`config.mk`:
```
export PLATFORM = ihp-sg13g2
export DESIGN_NAME = xorlfsr_cmd_sequencer
export DESIGN_NICKNAME = d
export VERILOG_FILES = /design/src/rtl/xorlfsr_cmd_sequencer.sv
export SDC_FILE = /design/constraint.sdc
export NUM_CORES = 1
export LEC_CHECK = 0
export BUFFER_PORTS_ARGS = -buffer_cell sg13g2_buf_2
export CAP_MARGIN = 20
export CORE_MARGIN = 20
export CORE_UTILIZATION = 59
export CTS_CLUSTER_SIZE = 7
export DETAILED_ROUTE_END_ITERATION = 8
export MAX_ROUTING_LAYER = Metal4
export PLACE_DENSITY = 0.88
export SETUP_SLACK_MARGIN = 0.2
export SLEW_MARGIN = 10
export SYNTH_ARGS = -nofsm -noshare
export SYNTH_HDL_FRONTEND = slang
export SYNTH_SLANG_ARGS = --single-unit
```
`constraint.sdc`:
```
create_clock -name dataclk -period 3.09 [get_ports dataclk]
set_input_delay 0.618 -clock dataclk [delete_from_list [all_inputs] [get_ports dataclk]]
set_output_delay 0.618 -clock dataclk [all_outputs]
set_load 0.02 [all_outputs]
```
`src/rtl/xorlfsr_cmd_sequencer.sv`:
```
// Host command front-end for the 8-lane XOR-LFSR keystream core.
// Optional: XORSEQ_AUTOSEED_EN pulses setseed after every seed load.
module xorlfsr_cmd_sequencer #(
    parameter logic [7:0] OP_LOAD    = 8'h01,
    parameter logic [7:0] OP_SET     = 8'h02,
    parameter logic [7:0] OP_STREAM  = 8'h03,
    parameter int         SEED_BYTES = 16
) (
    input  logic       dataclk,
    input  logic       reset,
    input  logic       in_valid,
    output logic       in_ready,
    input  logic [7:0] in_data,
    output logic       out_valid,
    output logic [7:0] out_data,
    output logic       err,
    output logic [7:0] core_datain,
    output logic       core_seeddata,
    output logic       core_setseed,
    output logic       core_streamdata,
    input  logic [7:0] core_dataout
);

    localparam int CW = (SEED_BYTES > 1) ? $clog2(SEED_BYTES) : 1;
    localparam logic [CW-1:0] CNT_LAST = CW'(SEED_BYTES - 1);

    typedef enum logic [2:0] {
        S_IDLE,
        S_LOAD,
        S_SETP,
        S_LEN,
        S_STRM
    } state_e;

    state_e          state_q;
    logic [CW-1:0]   cnt_q;
    logic [8:0]      rem_q;
    logic            rdy_q;
    logic            ov_q;
    logic            err_q;
    logic            seed_q;
    logic            set_q;
    logic            strm_q;
    logic [7:0]      din_q;
    logic            acc;

    assign acc = in_valid & rdy_q;

    // Command FSM; every output is a register, strobes default low.
    always_ff @(posedge dataclk) begin
        if (reset) begin
            state_q <= S_IDLE;
            cnt_q   <= '0;
            rem_q   <= '0;
            rdy_q   <= 1'b0;
            ov_q    <= 1'b0;
            err_q   <= 1'b0;
            seed_q  <= 1'b0;
            set_q   <= 1'b0;
            strm_q  <= 1'b0;
            din_q   <= '0;
        end else begin
            seed_q <= 1'b0;
            set_q  <= 1'b0;
            strm_q <= 1'b0;
            rdy_q  <= 1'b1;
            ov_q   <= strm_q;
            unique case (state_q)
                S_IDLE: begin
                    if (acc) begin
                        if (in_data == OP_LOAD) begin
                            state_q <= S_LOAD;
                            cnt_q   <= '0;
                        end else if (in_data == OP_SET) begin
                            state_q <= S_SETP;
                            rdy_q   <= 1'b0;
                        end else if (in_data == OP_STREAM) begin
                            state_q <= S_LEN;
                        end else begin
                            err_q   <= 1'b1;
                        end
                    end
                end
                S_LOAD: begin
                    if (acc) begin
                        din_q  <= in_data;
                        seed_q <= 1'b1;
                        cnt_q  <= cnt_q + 1'b1;
                        if (cnt_q == CNT_LAST) begin
`ifdef XORSEQ_AUTOSEED_EN
                            state_q <= S_SETP;
                            rdy_q   <= 1'b0;
`else
                            state_q <= S_IDLE;
`endif
                        end
                    end
                end
                S_SETP: begin
                    set_q   <= 1'b1;
                    state_q <= S_IDLE;
                end
                S_LEN: begin
                    if (acc) begin
                        if (in_data == 8'd0) begin
                            rem_q <= 9'd256;
                        end else begin
                            rem_q <= {1'b0, in_data};
                        end
                        state_q <= S_STRM;
                    end
                end
                S_STRM: begin
                    if (acc) begin
                        din_q  <= in_data;
                        strm_q <= 1'b1;
                        rem_q  <= rem_q - 9'd1;
                        if (rem_q == 9'd1) begin
                            state_q <= S_IDLE;
                        end
                    end
                end
                default: begin
                    state_q <= S_IDLE;
                end
            endcase
        end
    end

    assign in_ready        = rdy_q;
    assign out_valid       = ov_q;
    assign out_data        = core_dataout;
    assign err             = err_q;
    assign core_datain     = din_q;
    assign core_seeddata   = seed_q;
    assign core_setseed    = set_q;
    assign core_streamdata = strm_q;

endmodule

```
# After elaboration in Yosys (flattened, before gate mapping)
# Index checks and enable logic that the tools add are counted.
[word_totals]
reg_bits = 30
in_bits = 19
[op_classes]
n_addsub = 2
n_eq_ne = 17
mux = 24
bitwise_logic = 6
reduce_logical = 12
[op_table]
columns = ["op", "n"]
rows = [
  ["$mux 3", 9],
  ["$mux 9", 3],
  ["$pmux 9 s2", 1],
  ["$eq 8x2->1 const B", 2],
  ["$ne 2x2->1 const B", 7],
  ["$mux 4", 3],
  ["$pmux 3 s4", 1],
  ["$eq 9x1->1 const B", 1],
  ["$sub 9x1->9 const B", 1],
  ["$eq 8x1->1 const B", 1],
  ["$logic_not 8->1", 1],
  ["$pmux 4 s2", 1],
  ["$reduce_and 7->1", 1],
  ["$eq 3x2->1 const B", 2],
  ["$mux 1", 6],
  ["$reduce_or 2->1", 3],
  ["$not 1->1", 5],
  ["$reduce_and 5->1", 1],
  ["$add 4x1->4 const B", 1],
  ["$eq 4x4->1 const B", 1],
  ["$ne 4x4->1 const B", 1],
  ["$reduce_and 4->1", 1],
  ["$reduce_bool 2->1", 2],
  ["$eq 3x1->1 const B", 1],
  ["5 further kinds", 5],
]

# Logic depth before layout (Yosys ltp)
# Gate-level depths: netlist (run 1).
[logic_depth]
word_depth = 6
depth_mapped = 7
ltp_nobuf = 5

# Least setup slack after synthesis (run 1)
# OpenSTA, ideal clock, no wires.
[synth_path]
path_type = "input -> register"
from = "input port in_data[2]"
to = "register state_q[1]"
arrival_ns = 1.300
t_required_ns = 2.951
setup_slack_ns = 1.651
stages = 5
path_buffers = 0
path_cell_list = "nor4_2 nand2_1 o21ai_1 nand3_1 a221oi_1"
[synth_between]
elab_chain_len = 5
[synth_lines]
columns = ["element", "line", "source"]
rows = [
  ["from (decl)", "13", "input logic [7:0] in_data,"],
  ["$eq 8x2->1", "74", "end else if (in_data == OP_SET) begin"],
  ["$mux 3", "74", ""],
  ["$mux 3", "71", "if (in_data == OP_LOAD) begin"],
  ["$mux 3", "70", "if (acc) begin"],
  ["$pmux 3 s4", "68", "unique case (state_q)"],
  ["to (signal assigned)", "72", "state_q <= S_LOAD;"],
  ["to (signal assigned)", "75", "state_q <= S_SETP;"],
  ["to (signal assigned)", "78", "state_q <= S_LEN;"],
  ["to (decl)", "35", "state_e state_q;"],
]
# Parallel ways exist; a longest one is shown, timed or not. The select of a mux whose other input is x is not followed.
# A chain may end at the register's enable or synchronous reset.

# Final worst setup path (run 1)
# Ends and elaborated chain as after synthesis.

==> impl_metrics.json, run 1 <==
{
  "cp.required_ps": 3160,
  "cp_max_fo": 3,
  "seqPwrFrac_pct": 69.8,
  "hold_viol": 0,
  "timing.hold.ws_ps": 281,
  "ys.flop_type": "dfrbpq_1",
  "final_util_pct": 73.6,
  "synth_area_leaders": "dfrbpq_1 49%, a21oi_1 7.5%, nand2_1 6.2%",
  "antennaDiodeCount": 0,
  "grt_pass1_wl_mm": 8.65,
  "regArea_sq_um": 1470,
  "startpoint": "in_data[2]",
  "clk-insertion-delay-late_ps": 220,
  "crit_end": "state_q[1]",
  "floorplan.initialDensity_pct": 62.7,
  "power.density_nw_per_um2": 212,
  "drc": 0,
  "worstSetupEndpointType": "register",
  "synth_top_cell_by_area": "dfrbpq_1",
  "yosysMostFrequentCell": "dfrbpq_1",
  "rsz0062_at_grt": "false",
  "finalWirelength_mm": 5.28,
  "ys_warn_count": 1,
  "wl_per_cell_um": 20.5,
  "tightest_slew_ps": 405,
  "power.switching_uw": 111,
  "crit_arrival_ps": 1570,
  "power_frac_clock_pct": 26.4,
  "period_minus_slack_ps": 1500,
  "fillers": 244,
  "clkTransAtPathRegs_ps": 40,
  "grt_max_degree": 9,
  "yosys_register_bits": 30,
  "yosysTopAreaCellShare_pct": 48.5,
  "stdcell_area_sq_um": 3560,
  "placedInstanceArea_sq_um": 3420,
  "fmax_mhz": 667,
  "grt_antenna_before_repair": 0,
  "cts_num_sinks": 30,
  "drv_cap": 0,
  "clockBufferDepth": 2,
  "grt.total_usage_pct": 8.74,
  "setup-violations-final": 0,
  "cts_tree": "done",
  "hold_buffers": 0,
  "cts_made_buffers": 9,
  "leakagePower_nw": 91.8,
  "post_cts_resized": 0,
  "nWellTaps": 0,
  "rows": 18,
  "die_area_sq_um": 12500,
  "sw_frac_of_total_pct": 14.7,
  "die_h_um": 112,
  "finalSetupTns_ps": 0,
  "path_class": "in -> reg",
  "synth_commonest_cells": "30 x dfrbpq_1, 26 x nand2_1, 25 x a21oi_1",
  "drtPass1Iterations": 4,
  "syn_to_final_growth_pct": 17.5,
  "r2r_cells": 5,
  "worst_clock_skew_ps": 4.92,
  "hpwl_mm": 4.04,
  "syn_inst": 199,
  "postCtsSetupBuffers": 0,
  "synth_seq_area_share_pct": 48.5,
  "root_buffer": "buf_4",
  "p_int_uw": 645,
  "die_x_um": 112,
  "io_pins": 41,
  "drive_above_1_share_pct": 15.5,
  "nets": 277,
  "hold_class": "reg -> reg",
  "p_comb_share_pct": 3.8,
  "netlist_area_sq_um": 3030,
  "coreArea_sq_um": 4830,
  "ir_worst_vdd_mv": 3.03,
  "vias": 1514,
  "grt_pass1_vias": 1556,
  "ff2ff_setup_slack_ps": 1780,
  "gp_congestion": 0.602,
  "r2r_start": "state_q[0]",
  "avgSynthCellArea_sq_um": 15.2,
  "ant_nets": 0,
  "synth.distinct_cells": 25,
  "drt-initial-drc-count": 67,
  "port-buffer-count": 24,
  "r2r_end": "core_datain[2]",
  "startpoint_type": "input port",
  "drv_slew": 0,
  "drv_fanout": 0,
  "htree_levels": 3,
  "slew_headroom_pct": 83.8,
  "viasPerCell": 5.87,
  "status": "finished, final reports clean",
  "multiInputGateArea_sq_um": 1380,
  "min_period_over_period_pct": 48.5,
  "global_route.overflow_total": 0
}
[layout by cell type (no fill, tap or decap), drive strengths merged]
master	count
or2	1
nand4	3
dfrbpq	30
and2	6
a21oi	27
nor2	13
a221oi	4
mux2	5
nor2b	3
nor3	8
buf	44
nand3b	1
nand2	28
nand2b	5
tiehi	30
inv	11
nor4	7
nand3	9
or3	1
o21ai	17
a21o	5
[layout make-up]
cell class,instances,share of cell area [%]
multi-input combinational,143,38.9
sequential,30,41.3
clock inverter,2,0.306
timing repair buffer,35,8.36
clock buffer,9,3.67
tie,30,6.12
inverter,9,1.38
[critical path: stages]
cell,delay (ps)
buf_2,70
nor4_2,180
nand2_1,130
o21ai_1,180
nand3_1,200
a221oi_1,190
[flip-flops by register name, summed over array words and instances, names as in the netlist]
register         cells
in_ready             1
state_q              3
core_seeddata        1
out_valid            1
core_setseed         1
err                  1
rem_q                9
cnt_q                4
core_datain          8
core_streamdata      1
[stage by stage]
step,setup slack (ps),std cells,power (mW)
floorplan,1650,228,0.554
global placement,1450,247,0.561
detailed placement,1420,247,0.561
CTS,1640,258,0.760
global route,1560,258,0.783
finish,1590,258,0.756
[power by group through the flow]
stage / combinational, mW / sequential [mW] / clock (mW)
4_1_cts: 0.0279 / 0.528 / 0.205
5_1_grt: 0.0322 / 0.527 / 0.223
3_5_place_dp: 0.0277 / 0.533 / 0
3_3_place_gp: 0.0276 / 0.533 / 0
6_report: 0.0288 / 0.528 / 0.200
2_1_floorplan: 0.0202 / 0.534 / 0
[routing by layer]
metal	routed length (um)	GRT usage (%)	share of wire, %	up-vias
Metal3	2340	9.54	44	26
Metal1	-	-	-	796
Metal2	2860	16.3	54	692
Metal4	83	0.0782	1.6	0
Metal5	0	-	0	-
[worst min-delay path by stage]
| stage | start | slack (ps) | cells past startpoint | end |
|---|---|---|---|---|
| after floorplan | rem_q[8] | 280 | 2 | rem_q[8] |
| after global placement | core_streamdata | 280 | 1 | out_valid |
| after detailed placement | core_streamdata | 280 | 1 | out_valid |
| after CTS | core_streamdata | 290 | 1 | out_valid |
| after global routing | core_streamdata | 310 | 1 | out_valid |
| final | core_streamdata | 280 | 1 | out_valid |
[kinds of logic after synthesis]
logic type / share of synthesized area [%]
muxes: 2.99
other: 0.240
and+or+nand+nor: 25.1
AOI/OAI and AO/OA: 17.5
buffers and inverters: 5.57
DFF: 48.5
Power figures use the tool's default switching activity.
==> run 2: changes to the inputs <==
--- a/config.mk
+++ b/config.mk
@@ -8,11 +8,11 @@
 export BUFFER_PORTS_ARGS = -buffer_cell sg13g2_buf_2
 export CAP_MARGIN = 20
 export CORE_MARGIN = 20
-export CORE_UTILIZATION = 59
+export CORE_UTILIZATION = 54
 export CTS_CLUSTER_SIZE = 7
 export DETAILED_ROUTE_END_ITERATION = 8
 export MAX_ROUTING_LAYER = Metal4
-export PLACE_DENSITY = 0.88
+export PLACE_DENSITY = 0.82
 export SETUP_SLACK_MARGIN = 0.2
 export SLEW_MARGIN = 10
 export SYNTH_ARGS = -nofsm -noshare
==> constraint.sdc (replaced) <==
create_clock -name dataclk -period 1.5 [get_ports dataclk]
set_input_delay 0.3 -clock dataclk [delete_from_list [all_inputs] [get_ports dataclk]]
set_output_delay 0.3 -clock dataclk [all_outputs]
set_load 0.02 [all_outputs]
==> impl_metrics.json, run 2 (synthesis gave the netlist of run 1 again) <==
{
  "fmax_mhz": 823,
  "nWellTaps": 0,
  "post_cts_resized": 0,
  "grt_antenna_before_repair": 0,
  "clockBufferDepth": 2,
  "drt-initial-drc-count": 112,
  "path_cells": "nor4_2 -> nand3b_1 -> o21ai_1 -> nand3_1 -> a221oi_1",
  "die_x_um": 115,
  "finalSetupTns_ps": 0,
  "power.switching_uw": 221,
  "use_metal4_pct": 0.448,
  "final_common_cell": "tiehi",
  "slew_headroom_pct": 87.7,
  "clk-insertion-delay-late_ps": 220,
  "nets": 277,
  "seqPwrFrac_pct": 70.2,
  "wl_per_cell_um": 20.8,
  "port-buffer-count": 24,
  "grt_pass1_vias": 1534,
  "grt_util_metal2_pct": 15.0,
  "grt.total_usage_pct": 8.37,
  "hold_viol": 0,
  "grt_pass1_wl_mm": 8.68,
  "die_h_um": 115,
  "cp_top_family": "simple AND/OR/NAND/NOR gates",
  "global_route.overflow_total": 0,
  "largest-register": "rem_q",
  "cts_num_sinks": 30,
  "total_power_mw": 1.55,
  "multiInputGateArea_sq_um": 1400,
  "hold_buffers": 0,
  "cts_made_buffers": 9,
  "worstSetupEndpointType": "register",
  "coreArea_sq_um": 5340,
  "postCtsSetupBuffers": 0,
  "drv_fanout": 0,
  "syn_to_final_growth_pct": 18.0,
  "htree_levels": 3,
  "final_cell_mix": "30 x tiehi, 29 x dfrbpq_1, 26 x nand2_1",
  "hold_class": "in -> reg",
  "fillers": 282,
  "p_int_mw": 1.33,
  "antennaDiodeCount": 0,
  "floorplan.initialDensity_pct": 56.7,
  "die_area_sq_um": 13200,
  "viasPerCell": 5.81,
  "sw_frac_of_total_pct": 14.3,
  "worst_clock_skew_ps": 5.31,
  "cp_slowest_stage_delay_ps": 210,
  "vias": 1498,
  "crit_arrival_ps": 1290,
  "tightest_slew_ps": 309,
  "power_frac_clock_pct": 26.0,
  "path_class": "reg -> reg",
  "largest_register_ffs": 9,
  "ant_nets": 0,
  "period_minus_slack_ps": 1220,
  "clkTransAtPathRegs_ps": 40,
  "rsz0062_at_grt": "false",
  "grt.busiest_layer": "Metal2",
  "regArea_sq_um": 1470,
  "slowest_stage": "dfrbpq_1",
  "gp_congestion": 0.559,
  "root_buffer": "buf_4",
  "drv_slew": 0,
  "cts_tree": "done",
  "rows": 19,
  "io_pins": 41,
  "startpoint_type": "register",
  "leakagePower_nw": 124,
  "status": "finished, final reports clean",
  "finalWirelength_mm": 5.36,
  "drv_cap": 0,
  "cp.required_ps": 1580,
  "crit_buf_inv": 0,
  "grt_use_metal3_pct": 9.39,
  "min_period_over_period_pct": 81.0,
  "hpwl_mm": 4.27,
  "power.density_nw_per_um2": 434,
  "drive_above_1_share_pct": 17.4,
  "cp_max_fo": 4,
  "drc": 0,
  "p_comb_share_pct": 3.8,
  "drtPass1Iterations": 4,
  "ir_worst_vdd_mv": 2.83,
  "grt_max_degree": 9,
  "setup-violations-final": 0
}
-- run 2: path summary, 6_finish.rpt --
path,startpoint,to,slack (ps),cells after the start
hold reg to reg,core_streamdata,out_valid,280,1
hold / removal,reset,cnt_q[1],240,2
setup / recovery,rem_q[2],state_q[1],280,5
setup reg to reg,rem_q[2],state_q[1],280,5
-- run 2: area by class of cell --
cell class	count	area share (%)
clock buffers	9	3.65
clock inverters	2	0.305
inverters	9	1.37
multi-input cells	143	39.0
flip-flops and latches	30	41.2
tie cells	30	6.09
repair buffers	35	8.38
-- run 2: power by group through the flow --
stage          clock [mW]  combinational [mW]  sequential [mW]
3_5_place_dp            0              0.0573             1.10
4_1_cts             0.416              0.0574             1.09
5_1_grt             0.448              0.0660             1.09
2_1_floorplan           0              0.0415             1.10
6_report            0.403              0.0594             1.09
3_3_place_gp            0              0.0572             1.10
-- run 2: per-layer routing --
metal / up-vias / wire length [um] / part of all wire (%)
Metal2: 651 / 2810 / 52
Metal5: - / 0 / 0
Metal4: 0 / 194 / 3.6
Metal3: 46 / 2360 / 44
Metal1: 801 / - / -
-- run 2: per-stage QoR --
step                      worst slack [ps]  util, %  std cells  hold WS [ps]  area [sq um]
after CTS                              233     66.6        258           236          3560
after detailed placement               185     64.0        247           276          3420
after floorplan                        379        -        228           279          3240
after global routing                   217     66.9        258           238          3570
after global placement                 218     64.0        247           264          3420
final                                  285     66.9        258           244          3570
-- run 2: worst register-to-register path, stage delays in order, from the launching register on --
cell and delay, ps:
dfrbpq_1 210, nor4_2 200, nand3b_1 150, o21ai_1 160, nand3_1 180, a221oi_1 170
==> run 3: changes to the inputs <==
--- a/config.mk
+++ b/config.mk
@@ -8,11 +8,11 @@
 export BUFFER_PORTS_ARGS = -buffer_cell sg13g2_buf_2
 export CAP_MARGIN = 20
 export CORE_MARGIN = 20
-export CORE_UTILIZATION = 54
+export CORE_UTILIZATION = 49
 export CTS_CLUSTER_SIZE = 7
 export DETAILED_ROUTE_END_ITERATION = 8
 export MAX_ROUTING_LAYER = Metal4
-export PLACE_DENSITY = 0.82
+export PLACE_DENSITY = 0.78
 export SETUP_SLACK_MARGIN = 0.2
 export SLEW_MARGIN = 10
 export SYNTH_ARGS = -nofsm -noshare
==> constraint.sdc (replaced) <==
create_clock -name dataclk -period 1.1 [get_ports dataclk]
set_input_delay 0.22 -clock dataclk [delete_from_list [all_inputs] [get_ports dataclk]]
set_output_delay 0.22 -clock dataclk [all_outputs]
set_load 0.02 [all_outputs]
==> impl_metrics.json, run 3 (synthesis gave the netlist of run 1 again) <==
{
  "status": "finished, violations left",
  "violations": "negative setup slack",
  "clkTransAtPathRegs_ps": 50,
  "rows": 20,
  "clockBufferDepth": 2,
  "period_minus_slack_ps": 1200,
  "vias": 1791,
  "drtPass1Iterations": 4,
  "gp_congestion": 0.584,
  "rsz0062_at_grt": "true",
  "drv_fanout": 0,
  "largest-register": "rem_q",
  "path_cells": "nor4_2 -> nand3b_1 -> o21ai_1 -> nand3_1 -> buf_1 -> mux2_1",
  "drc": 0,
  "tightest_slew_ps": 240,
  "wl_per_cell_um": 21.9,
  "drv_cap": 0,
  "startpoint_type": "register",
  "global_route.overflow_total": 0,
  "r2r_cells": 6,
  "setup-violations-final": 3,
  "slowest_stage": "dfrbpq_2",
  "drv_slew": 0,
  "crit_arrival_ps": 1300,
  "viasPerCell": 5.58,
  "die_area_sq_um": 14100,
  "cts_num_sinks": 30,
  "whs_path_depth": 3,
  "drive_above_1_share_pct": 33.6,
  "finalSetupTns_ps": -171,
  "root_buffer": "buf_4",
  "hpwl_mm": 4.54,
  "nets": 336,
  "worst_clock_skew_ps": 8.52,
  "coreArea_sq_um": 5910,
  "ir_worst_vdd_mv": 4.58,
  "ant_nets": 0,
  "io_pins": 41,
  "final_common_cell": "buf_1",
  "grt_pass1_wl_mm": 10.4,
  "die_x_um": 119,
  "placed_cells": 277,
  "antennaDiodeCount": 0,
  "grt_max_degree": 9,
  "fmax_mhz": 832,
  "finalNonFillerCells": 321,
  "grt.total_usage_pct": 9.28,
  "total_power_mw": 2.23,
  "leakagePower_nw": 127,
  "slew_headroom_pct": 90.4,
  "grt_pass1_vias": 1725,
  "setup_slack_ps": -101,
  "die_h_um": 119,
  "power.density_nw_per_um2": 511,
  "hold_class": "in -> reg",
  "cp_max_fo": 3,
  "worstSetupEndpointType": "register",
  "min_period_over_period_pct": 109,
  "cts_tree": "done",
  "clk-insertion-delay-late_ps": 230,
  "grt_antenna_before_repair": 0,
  "cp_slowest_stage_delay_ps": 190,
  "nWellTaps": 0,
  "cp.required_ps": 1200,
  "htree_levels": 3,
  "drt-initial-drc-count": 126,
  "final_cell_mix": "55 x buf_1, 34 x buf_2, 30 x tiehi",
  "floorplan.initialDensity_pct": 51.2,
  "largest_register_ffs": 9,
  "cp_num_cells": 6,
  "finalWirelength_mm": 7.04,
  "cp_top_family": "simple AND/OR/NAND/NOR gates",
  "syn_to_final_growth_pct": 43.8,
  "cts_made_buffers": 9,
  "path_class": "reg -> reg",
  "hold_viol": 0,
  "crit_buf_inv": 1,
  "port-buffer-count": 24
}
## run 3: cell count changes in the layout (fill, tap and decap cells not counted), moves of 9 or more
cell and change:
nand2_1 -18, a21oi_2 +16, nand2_2 +18, a21oi_1 -16
buf_2 +9, buf_1 +45
## run 3: final cells by class
class | count | area [sq um]
Timing Repair Buffer | 94 | 864
Tie cell | 30 | 218
Multi-Input combinational cell | 143 | 1570
Fill cell | 265 | 1560
Clock inverter | 2 | 10.9
Inverter | 9 | 49.0
Clock buffer | 13 | 160
Sequential cell | 30 | 1480
## run 3: worst reg2reg max path: cells and delay by family, from the launching register on
| family | cells | stage delay (ps) |
|---|---|---|
| flip-flops | 1 | 190 |
| AND/OR/NAND/NOR | 3 | 460 |
| multiplexers | 1 | 150 |
| buffers and inverters | 1 | 110 |
| AO/OA/AOI/OAI | 1 | 160 |
## run 3: per-layer routing
| layer | vias to the layer above | share of wire (%) | track usage (%) | routed length [um] |
|---|---|---|---|---|
| Metal4 | 0 | 6.1 | 0 | 427 |
| Metal3 | 77 | 41 | 9.87 | 2900 |
| Metal2 | 787 | 53 | 17.8 | 3710 |
| Metal5 | - | 0 | - | 0 |
| Metal1 | 927 | - | - | - |
## run 3: worst paths after layout
| path | from | to | slack [ps] |
|---|---|---|---|
| worst max-delay path | rem_q[7] | state_q[2] | -100 |
| worst max register to register | rem_q[7] | state_q[2] | -100 |
| worst min-delay path | in_data[7] | core_datain[7] | 190 |
| worst min register to register | core_streamdata | out_valid | 280 |
## run 3: through the flow
stage / hold WS, ps / utilization, % / area [sq um] / setup WS (ps)
detailed placement: 278 / 62.5 / 3700 / -46.3
finish: 189 / 73.7 / 4360 / -101
global placement: 269 / 62.5 / 3700 / -40.8
global route: 180 / 73.7 / 4360 / -153
floorplan: 279 / - / 3290 / 79.4
CTS: 189 / 70.6 / 4170 / -6.30
## run 3: repair_timing
action	in CTS	in global routing
resized for setup	39	19
hold buffers	0	0
pin swaps	21	24
endpoints found under the setup margin	26	26
setup buffers	18	11
## run 3: report_power, final
| group | internal (mW) | total, mW | switching, mW |
|---|---|---|---|
| Combinational | 0.0375 | 0.106 | 0.0685 |
| Clock | 0.345 | 0.637 | 0.292 |
| Sequential | 1.48 | 1.48 | 0.00280 |
| Total | 1.86 | 2.23 | 0.363 |
